**config.mk**
```make
export PLATFORM = asap7
export DESIGN_NAME = dmem_port_arbiter
export DESIGN_NICKNAME = d
export VERILOG_FILES = /design/src/rtl/dmem_port_arbiter.sv
export SDC_FILE = /design/constraint.sdc
export NUM_CORES = 1
export LEC_CHECK = 0
export BUFFER_PORTS_ARGS = -buffer_cell BUFx2_ASAP7_75t_R
export CORE_MARGIN = 2.5
export CORE_UTILIZATION = 33
export CORNER = TC
export CTS_CLUSTER_SIZE = 8
export DETAILED_ROUTE_END_ITERATION = 7
export PLACE_DENSITY = 0.94
export SLEW_MARGIN = 0
export SYNTH_ARGS = -nofsm -noshare
export SYNTH_HDL_FRONTEND = slang
export SYNTH_SLANG_ARGS = --single-unit
export TNS_END_PERCENT = 20
```
**constraint.sdc**
```tcl
# times in ps, capacitances in fF
create_clock -name clk -period 310 [get_ports clk]
set_input_delay 62 -clock clk [delete_from_list [all_inputs] [get_ports clk]]
set_output_delay 62 -clock clk [all_outputs]
set_load 5 [all_outputs]
```
**src/rtl/dmem_port_arbiter.sv**
```systemverilog
// dmem_port_arbiter
// Shares the single-port, synchronous-read data memory between the CPU
// memory-access stage and a loader/DMA requester.
//
// The CPU normally has priority. An aging counter forces a DMA grant after
// MAX_DMA_WAIT consecutive lost cycles, so the DMA always makes progress.
// Read data comes back one cycle after the access and is steered to the
// requester that issued the read.
//
// Ports
//   clk, rst                      clock, synchronous active-high reset
//   cpu_req_valid/we/addr/wdata   CPU access (we == 0 means read)
//   cpu_flush                     squash this cycle's CPU access
//   cpu_stall                     CPU access not accepted this cycle
//   cpu_rsp_valid/rdata           CPU read response (one cycle after grant)
//   dma_req_valid/we/addr/wdata   DMA request, held stable until ready
//   dma_req_ready                 DMA request granted this cycle
//   dma_rsp_valid/rdata           DMA read response (one cycle after grant)
//   mem_we/addr/wdata             DMem access of the granted requester
//   mem_rdata                     DMem registered read data
module dmem_port_arbiter #(
    parameter int ADDR_W       = 14,
    parameter int DATA_W       = 32,
    parameter int MAX_DMA_WAIT = 8
) (
    input  logic                clk,
    input  logic                rst,
    input  logic                cpu_req_valid,
    input  logic [DATA_W/8-1:0] cpu_req_we,
    input  logic [ADDR_W-1:0]   cpu_req_addr,
    input  logic [DATA_W-1:0]   cpu_req_wdata,
    input  logic                cpu_flush,
    output logic                cpu_stall,
    output logic                cpu_rsp_valid,
    output logic [DATA_W-1:0]   cpu_rsp_rdata,
    input  logic                dma_req_valid,
    output logic                dma_req_ready,
    input  logic [DATA_W/8-1:0] dma_req_we,
    input  logic [ADDR_W-1:0]   dma_req_addr,
    input  logic [DATA_W-1:0]   dma_req_wdata,
    output logic                dma_rsp_valid,
    output logic [DATA_W-1:0]   dma_rsp_rdata,
    output logic [DATA_W/8-1:0] mem_we,
    output logic [ADDR_W-1:0]   mem_addr,
    output logic [DATA_W-1:0]   mem_wdata,
    input  logic [DATA_W-1:0]   mem_rdata
);

    localparam int CNT_W = $clog2(MAX_DMA_WAIT + 1);
    localparam logic [CNT_W-1:0] WAIT_MAX = CNT_W'(MAX_DMA_WAIT);

    typedef enum logic {
        CPU_PRIO,
        DMA_FORCE
    } state_t;

    typedef enum logic [1:0] {
        OWN_NONE,
        OWN_CPU,
        OWN_DMA
    } owner_t;

    state_t           state, state_next;
    logic [CNT_W-1:0] wait_cnt, wait_next;
    owner_t           rsp_owner, owner_next;

    logic cpu_act;
    logic cpu_grant;
    logic dma_grant;

    assign cpu_act = cpu_req_valid & ~cpu_flush;

    // State register: FSM state, DMA aging counter and read-response owner.
    always_ff @(posedge clk) begin
        if (rst) begin
            state     <= CPU_PRIO;
            wait_cnt  <= '0;
            rsp_owner <= OWN_NONE;
        end else begin
            state     <= state_next;
            wait_cnt  <= wait_next;
            rsp_owner <= owner_next;
        end
    end

    // Next-state logic. The aging counter counts consecutive cycles a pending
    // DMA request loses; reaching the limit forces a DMA grant next cycle.
    // Any DMA grant (or a withdrawn request) clears it, which also drops the
    // FSM back to CPU priority.
    always_comb begin
        wait_next = wait_cnt;
        if (dma_grant || !dma_req_valid) begin
            wait_next = '0;
        end else if (wait_cnt != WAIT_MAX) begin
            wait_next = wait_cnt + 1'b1;
        end

        state_next = (wait_next == WAIT_MAX) ? DMA_FORCE : CPU_PRIO;

        // Only reads produce a response; writes leave the owner empty.
        owner_next = OWN_NONE;
        if (cpu_grant && (cpu_req_we == '0)) begin
            owner_next = OWN_CPU;
        end else if (dma_grant && (dma_req_we == '0)) begin
            owner_next = OWN_DMA;
        end
    end

    // Output logic: grants, stall, memory mux and response steering.
    // The response is masked while rst is high so that a read in flight
    // across reset never shows up.
    always_comb begin
        cpu_grant = 1'b0;
        dma_grant = 1'b0;
        cpu_stall = 1'b0;
        unique case (state)
            CPU_PRIO: begin
                cpu_grant = cpu_act;
                dma_grant = ~cpu_act & dma_req_valid;
            end
            DMA_FORCE: begin
                dma_grant = dma_req_valid;
                cpu_stall = cpu_act;
            end
            default: ;
        endcase

        dma_req_ready = dma_grant;

        mem_we    = '0;
        mem_addr  = '0;
        mem_wdata = '0;
        if (cpu_grant) begin
            mem_we    = cpu_req_we;
            mem_addr  = cpu_req_addr;
            mem_wdata = cpu_req_wdata;
        end else if (dma_grant) begin
            mem_we    = dma_req_we;
            mem_addr  = dma_req_addr;
            mem_wdata = dma_req_wdata;
        end

        cpu_rsp_valid = (rsp_owner == OWN_CPU) && !rst;
        dma_rsp_valid = (rsp_owner == OWN_DMA) && !rst;
        cpu_rsp_rdata = cpu_rsp_valid ? mem_rdata : '0;
        dma_rsp_rdata = dma_rsp_valid ? mem_rdata : '0;
    end

endmodule

```
# == Word level (Yosys, flattened, before mapping) ==
# Index checks and enable logic that the tools add are counted.
# W data, S select, Z words.
# op_classes
addsub,1
multipliers,0
div_mod_pow,0
magnitude_cmp,0
n_eq_ne,4
shifts,0
mux,16
bitwise_logic,5
reduce_logical,10
# ops
cell,count
$mux W32,4
$mux W14,2
$mux W4,4
$logic_not A4 Y1,2
$add A4 B1 Y4 const B,1
$eq A4 B4 Y1 const B,1
$logic_and A1 B1 Y1,4
$mux W1,4
$ne A4 B4 Y1 const B,1
$not A1 Y1,3
$and A1 B1 Y1,2
$eq A2 B1 Y1 const B,1
$eq A2 B2 Y1 const B,1
$logic_not A1 Y1,2
$mux W2,1
$pmux W1 S2,1
$reduce_or A2 Y1,1
$logic_or A1 B1 Y1,1
# word_totals
register_bits,7
latchBits,0
ramBits,0
mem_bits_ro,0
output_inout_bits,118
wordCells,40
n_memories,0

# == Longest topological paths before layout ==
# Gate-level depths: netlist of the first run.
# logic_depth
ltp_word,9
ltp_mapped,4

# == Worst setup path after synthesis of the first run ==
# No wires, ideal clock.
# synth_path
kind,input-to-output
start,in rst
end,out cpu_rsp_rdata[22]
t_arrival_ps,172.1
path_slack_ps,75.9
path_stages,4
cell_sequence,INVx1 > AND3x2 > BUFx4f > AND2x2
# synth_via
elab_chain_len,3
# synth_lines
item,line,rtl
from (decl),27,"input logic rst,"
$logic_not A1 Y1,143,cpu_rsp_valid = (rsp_owner == OWN_CPU) && !rst;
$logic_and A1 B1 Y1,143,
via cpu_rsp_valid,34,"output logic cpu_rsp_valid,"
$mux W32,145,cpu_rsp_rdata = cpu_rsp_valid ? mem_rdata : '0;
to (decl),35,"output logic [DATA_W-1:0] cpu_rsp_rdata,"
# The timed path passes the listed nets, and every way through them passes these cells.

# == Final worst setup path of the first run ==
# layout_path
start,reg state
end,out mem_wdata[25]
# layout_via
elab_chain_len,4
# layout_lines
item,line,rtl
from (decl),63,"state_t state, state_next;"
from (signal assigned),80,state <= state_next;
$not A1 Y1,n/a,
$pmux W1 S2,116,unique case (state)
$mux W32,137,end else if (dma_grant) begin
$mux W32 (*),133,if (cpu_grant) begin
to (decl),45,"output logic [DATA_W-1:0] mem_wdata,"
# Every way passes the cells marked *; elsewhere a longest branch is shown, timed or not.

==> impl_metrics.toml, run 1 <==
[logic_synthesis]
seq_area_frac_synth = 0.1044
synth_cell_types = 22
syn_avg_cell_area_sq_um = 0.1157
synth-seq-cells = 7
syn_area_sq_um = 19.55
synth_cells = 169
syn_nets = 306
ys.warnings.count = 1

[timing]
hold_slack_ps = 67.43
grt_setup_unrepaired = "false"
max_freq_mhz = 3331
worst_pin_slew_ps = 53.00
fin_crit_ps = 300.2
worst_slack_ps = 9.819
relSlewSlack = 0.8344
fin_tns_setup_ps = 0
timing.final.crit_share = 0.9683
hold_viol_final = 0
setup_viol = 0
fin_skew_ps = 2.031
final_max_slew_viol_count = 0

[placement]
portBuffers = 254
dpl_worst_slack_ps = 28.23
place_congestion = 0.5813
post-dp-hpwl_mm = 1.314
place_area_sq_um = 39.03

[route]
first_pass_iters = 4
avgRoutedWirePerCell_um = 2.985
drcViolationCount = 0
drtAntennaViolNets = 0
wirelength_mm = 1.412
vias = 2899
drtIter0Drc = 122
vias_per_cell = 6.129

[pwr]
power.leakage_nw = 43.92
power_density_nw_per_um2 = 4049
peakVddDrop_v = 0.001007
p_total_w = 0.0001597

[hold_path]
hold_path_class = "in -> reg"
hold_start = "dma_req_we[0]"
holdPathStages = 4
holdPathEnd = "rsp_owner[1]$_SDFF_PP0_"

[setup_path]
cp-end-kind = "output port"
slowest_stage = "DFFHQNx1"
critPathRequiredTime_ps = 248
r2r_slack_ps = 134
crit_type = "reg -> out"
cp.arrival_ps = 238
critical_path.max_fanout = 21
path_cells = "NAND2x1 > OA21x2 > BUFx6f > AO22x2 > BUFx2"
critPathMaxStageDelay_ps = 65
crit-reg2reg-launch = "state$_SDFF_PP0_"
r2r_cells = 4
startpoint = "state$_SDFF_PP0_"
worst_r2r_endpoint = "rsp_owner[1]$_SDFF_PP0_"
start_kind = "register"

[global_routing]
m4_usage = 0.1217
grtUsagem2 = 0.1384
grt_pass1_vias = 2868
grt_usage = 0.09909
grt_pass1_wl_mm = 1.943
grt_util_m3 = 0.1609
gr-total-overflow = 0
grt_max_degree = 34
grt-busiest-layer = "M3"

[clock_network]
h-tree-depth = 1
clockBufferDepth = 2
clock_sinks = 7
clkSlewWorstSetupHoldPaths_ps = 14
cts-root-buf = "BUFx2"
numCtsBuffers = 3
cts_tree = "built"
clkLatencyLatePin_ps = 37

[final_layout]
fillerInstances = 310
seq_area_sq_um = 2.041
areaGrowthSynthToFinish_pct = 101.7
diodes = 0
nets = 557
fin_area_sq_um = 39.44
multi_input_area_sq_um = 15.57
drive_gt1_frac = 0.9379

[floorplan]
start_util = 0.3523
row_count = 27
die_h_um = 12.70
coreArea_sq_um = 55.51
boundaryPins = 255
die_area_sq_um = 161.2
die_x_um = 12.70

[status]
outcome = "completed"

[run]
cap_viol_max_count = 0
==> Yosys cell counts (all sizes together) <==
library cell	instances	area, sq um
AND2	68	6.182
AND5	1	0.1166
AND4	1	0.1021
NAND2	2	0.1750
OAI21	1	0.1166
AO22	50	7.275
OA21	3	0.3062
OR5	2	0.2624
OA211	1	0.1166
AND3	5	0.5832
DFFHQN	7	2.041
NOR2	1	0.08748
INV	9	0.3937
OR3	1	0.08748
XOR2	1	0.1604
BUF	16	1.545
==> how the worst max path moves through the flow <==
stage | cells past startpoint | end | slack (ps)
3_3_place_gp | 6 | mem_wdata[13] | 31
2_1_floorplan | 4 | cpu_rsp_rdata[22] | 76
3_5_place_dp | 6 | mem_addr[5] | 28
5_1_grt | 5 | mem_wdata[18] | 2
6_report | 5 | mem_wdata[25] | 10
4_1_cts | 5 | mem_addr[5] | 2
==> cells in the final DEF (no fill, tap or decap), types with 3 or more instances in the layout <==
cell | Yosys | final
AND2x4 | 4 | 4
AND2x2 | 64 | 64
BUFx6f | 2 | 6
BUFx2 | 0 | 258
AO22x2 | 49 | 49
DFFHQNx1 | 7 | 7
INVx1 | 9 | 9
OA21x2 | 3 | 3
==> metal layers <==
layer,up-vias,share of wire,wire [um]
M7,-,0,0
M6,0,0,0
M5,0,0.15,215
M4,153,0.24,337
M3,317,0.36,510
M2,1325,0.25,350
M1,1104,-,-
==> layout make-up <==
type,count,area share
Sequential cell,7,0.05176
Clock buffer,4,0.007394
Tap cell,54,0.03993
Inverter,9,0.009982
Timing Repair Buffer,262,0.4961
Multi-Input combinational cell,137,0.3948
==> cells by family after synthesis <==
| family | count (synthesis) | share of synthesized area |
|---|---|---|
| flops | 7 | 0.1044 |
| buf+inv | 25 | 0.09918 |
| simple gates | 81 | 0.3885 |
| xor+xnor | 1 | 0.008203 |
| compound gates | 55 | 0.3997 |
==> registers in the layout, indices dropped and copies added (netlist names) <==
| signal | cells |
|---|---|
| rsp_owner | 2 |
| state | 1 |
| wait_cnt | 4 |
==> stage by stage <==
stage,std cells,util
after floorplan,169,-
after global placement,469,0.7032
after detailed placement,469,0.7032
after CTS,473,0.7084
after global routing,473,0.7105
final,473,0.7105
==> critical path: cells and delay by family (launching register included) <==
kind	cells	cell delay (ps)
AO/OA/AOI/OAI	2	55
flip-flops	1	65
buffers and inverters	2	54
AND/OR/NAND/NOR	1	21
==> repair_timing <==
item	in CTS	in global routing
endpoints found under the setup margin	0	41
setup buffers	0	0
gates resized for setup	0	4
hold buffers	0	0
==> power by group <==
group          leakage, nW  internal (W)  switching, W
clock network        0.273     0.0000130    0.00000980
registers             1.53     0.0000271   0.000000219
logic                 42.1     0.0000535     0.0000560
total                 43.9     0.0000936     0.0000660
(Power assumes the default switching activity.)
==> inputs of run 2 (changes only) <==
Settings changed: ABC_AREA set to 1, CORE_UTILIZATION 33 to 31, PLACE_DENSITY 0.94 to 0.85.
Clock period 310 ps to 250 ps, I/O delays scaled along.
==> run 2 against run 1 <==
  * The run now ends with setup timing unresolved
  * Setup slack lost 59 ps
  * Sequential share of layout area shrank 1.4 points
  * Synthesized area grew 26%
  * Sequential power grew 24%
  * Final cell count grew 29%
  * Cell area grew 36%
  * Power grew 60%
  * Global-route usage shrank 0.44 points
  * Sequential cell count is the same
  * Hold slack lost 30 ps
  * Core utilization shrank 1.0 points
  * Critical endpoint is now mem_wdata[26]
==> impl_metrics.toml, run 2 <==
[status]
outcome = "finished, violations left"
violations = "setup timing"

[route]
first_pass_iters = 4
dr_wl_m3_um = 540
vias = 3450
wl_m2_um = 476
drcViolationCount = 0
routed-wl-m4_um = 439
vias_per_cell = 5.656
drtAntennaViolNets = 0
drtIter0Drc = 29
avgRoutedWirePerCell_um = 2.603
wirelength_mm = 1.588

[setup_path]
crit_type = "reg -> out"
path_cells = "NAND3x2 > BUFx6f > BUFx10 > NOR2x1 > AO21x2 > BUFx4f"
start_kind = "register"
r2r_cells = 8
cp.buffers_inverters = 3
critPathRequiredTime_ps = 200
r2r_slack_ps = 14
critPathMaxStageDelay_ps = 64
crit-reg2reg-launch = "state$_SDFF_PP0_"
worst_r2r_endpoint = "state$_SDFF_PP0_"
cp-end-kind = "output port"
cp.arrival_ps = 250
critical_path.top_delay_family = "buffers and inverters"
slowest_stage = "DFFHQNx1"
critical_path.max_fanout = 5

[final_layout]
top_register = "wait_cnt"
fillerInstances = 366
fin_util = 0.7005
mostFrequentLayoutCell = "BUFx2"
areaGrowthSynthToFinish_pct = 118.4
mostFrequentLayoutCells = "154 x BUFx2, 66 x AND2x2, 61 x INVx1"
largest_register_ffs = 4
drive_gt1_frac = 0.7527
diodes = 0
reg.largest.list = "wait_cnt: 4 flops, rsp_owner: 2 flops, state: 1 flops"
nets = 684

[logic_synthesis]
synth.area.top_cells = "AND2x2 24%, AO21x2 20%, NOR2x1 20%"
yosys-top-cells-count = "66 x AND2x2, 62 x INVx1, 56 x NOR2x1, 49 x AO21x2, 11 x BUFx3"
ys.warnings.count = 1
syn_area_sq_um = 24.54
synth-seq-cells = 7
synthArstFlopShare = 0
synth_cell_types = 21
synth_ff_type = "DFFHQNx1"
seq_area_frac_synth = 0.08318
syn_nets = 418
synth_cells = 281
yosysTopAreaCell = "AND2x2"
syn_avg_cell_area_sq_um = 0.08732
yosysTopAreaCellShare = 0.2353
post-synth-top-count-cell = "AND2x2"

[timing]
max_freq_mhz = 3338
hold_slack_ps = 37.82
grt_setup_unrepaired = "true"
hold_viol_final = 0
fin_crit_ps = 299.6
relSlewSlack = 0.8384
timing.final.crit_share = 1.199
fin_skew_ps = 1.662
setup_viol = 115
worst_pin_slew_ps = 51.71
worst_slack_ps = -49.63
final_max_slew_viol_count = 0

[floorplan]
row_count = 32
die_area_sq_um = 193.1
boundaryPins = 255
die_h_um = 13.90
coreArea_sq_um = 76.52
die_x_um = 13.90
start_util = 0.3207

[global_routing]
grt_max_degree = 22
gr-total-overflow = 0
grt_pass1_vias = 3487
grt_usage = 0.09468
grt_pass1_wl_mm = 2.226

[pwr]
peakVddDrop_v = 0.001139
power.leakage_nw = 67.74
power_density_nw_per_um2 = 4770

[clock_network]
clock_sinks = 7
clkLatencyLatePin_ps = 37
cts_tree = "built"
clkSlewWorstSetupHoldPaths_ps = 15
clockBufferDepth = 2
h-tree-depth = 1
numCtsBuffers = 3
cts_hold_buf = 0
cts-root-buf = "BUFx2"

[placement]
place_congestion = 0.5839
portBuffers = 254
post-dp-hpwl_mm = 1.318

[run]
cap_viol_max_count = 0

[hold_path]
holdPathStages = 3
hold_start = "dma_req_we[0]"
hold_path_class = "in -> reg"
holdPathEnd = "rsp_owner[1]$_SDFF_PP0_"
==> run 2: cell types whose count changed in the layout (fill, tap and decap cells not counted), sizes merged, moves of 2 or more <==
| cell | previous run | this run |
|---|---|---|
| AND2 | 68 | 66 |
| AO21 | 0 | 50 |
| AO22 | 50 | 0 |
| BUF | 266 | 281 |
| INV | 9 | 64 |
| NAND2 | 2 | 5 |
| NAND3 | 0 | 2 |
| NOR2 | 1 | 56 |
| OA21 | 3 | 0 |
| OR3 | 1 | 3 |
| OR5 | 2 | 0 |
==> run 2: cell type report <==
type	count	area, sq um	area share
flip-flops and latches	7	2.041	0.03808
well taps	64	1.866	0.03482
inverters	64	2.872	0.05359
clock buffers	4	0.2916	0.005441
repair buffers	277	27.73	0.5174
multi-input cells	194	18.79	0.3507
==> run 2: worst max path at each step <==
stage | startpoint | to | slack, ps | depth (start not counted)
6_report | state$_SDFF_PP0_ | mem_wdata[26] | -50 | 6
2_1_floorplan | state$_SDFF_PP0_ | mem_addr[0] | 11 | 5
4_1_cts | state$_SDFF_PP0_ | mem_wdata[30] | -45 | 6
3_5_place_dp | cpu_req_valid | mem_wdata[24] | -19 | 6
5_1_grt | state$_SDFF_PP0_ | mem_wdata[26] | -56 | 6
3_3_place_gp | cpu_flush | mem_wdata[26] | -18 | 7
==> run 2: per-layer routing <==
layer	global-route usage	vias up	share of wire
M1	-	1359	-
M2	0.1600	1650	0.30
M3	0.1462	348	0.34
M4	0.1237	91	0.28
M5	0.04848	2	0.082
M6	0	0	0
M7	0	-	0
==> run 2: metrics by stage <==
step	total power (W)	worst slack [ps]	instances	TNS, ps	cell area, sq um
3_3_place_gp	0.0001881	-18.12	596	-655.8	45.13
6_report	0.0002557	-49.63	610	-2871	53.60
2_1_floorplan	0.0001209	11.33	281	0	24.54
5_1_grt	0.0002641	-56.10	610	-3766	53.60
4_1_cts	0.0002550	-44.54	610	-2785	53.52
3_5_place_dp	0.0001898	-18.86	596	-684.2	45.13
==> run 2: cell families after synthesis <==
kind of cell | synth area share
and+or+nand+nor | 0.5163
DFF | 0.08318
AOI/OAI and AO/OA | 0.2216
xor gates and xnor gates | 0.006536
buffers and inverters | 0.1723
==> run 2: timing repair <==
item | 4_1_cts | 5_1_grt
gates resized for setup | 274 | 7
cloned | 7 | 0
pin swaps | 2 | 4
setup buffers | 4 | 1
setup endpoints to repair | 116 | 116
==> run 2: worst reg2reg max path: stages, from the launching register on <==
cell      delay, ps
DFFHQNx1         64
NAND3x2          31
BUFx6f           29
BUFx6f           26
BUFx3            23
NOR2x1           15
INVx1            14
NOR2x1           12
NOR2x1           12
==> run 2: power breakdown <==
part	switching, W	total [W]	internal, W
logic	0.0000918	0.000194	0.000102
clock network	0.0000121	0.0000281	0.0000161
registers	0.000000241	0.0000339	0.0000336
total	0.000104	0.000256	0.000151
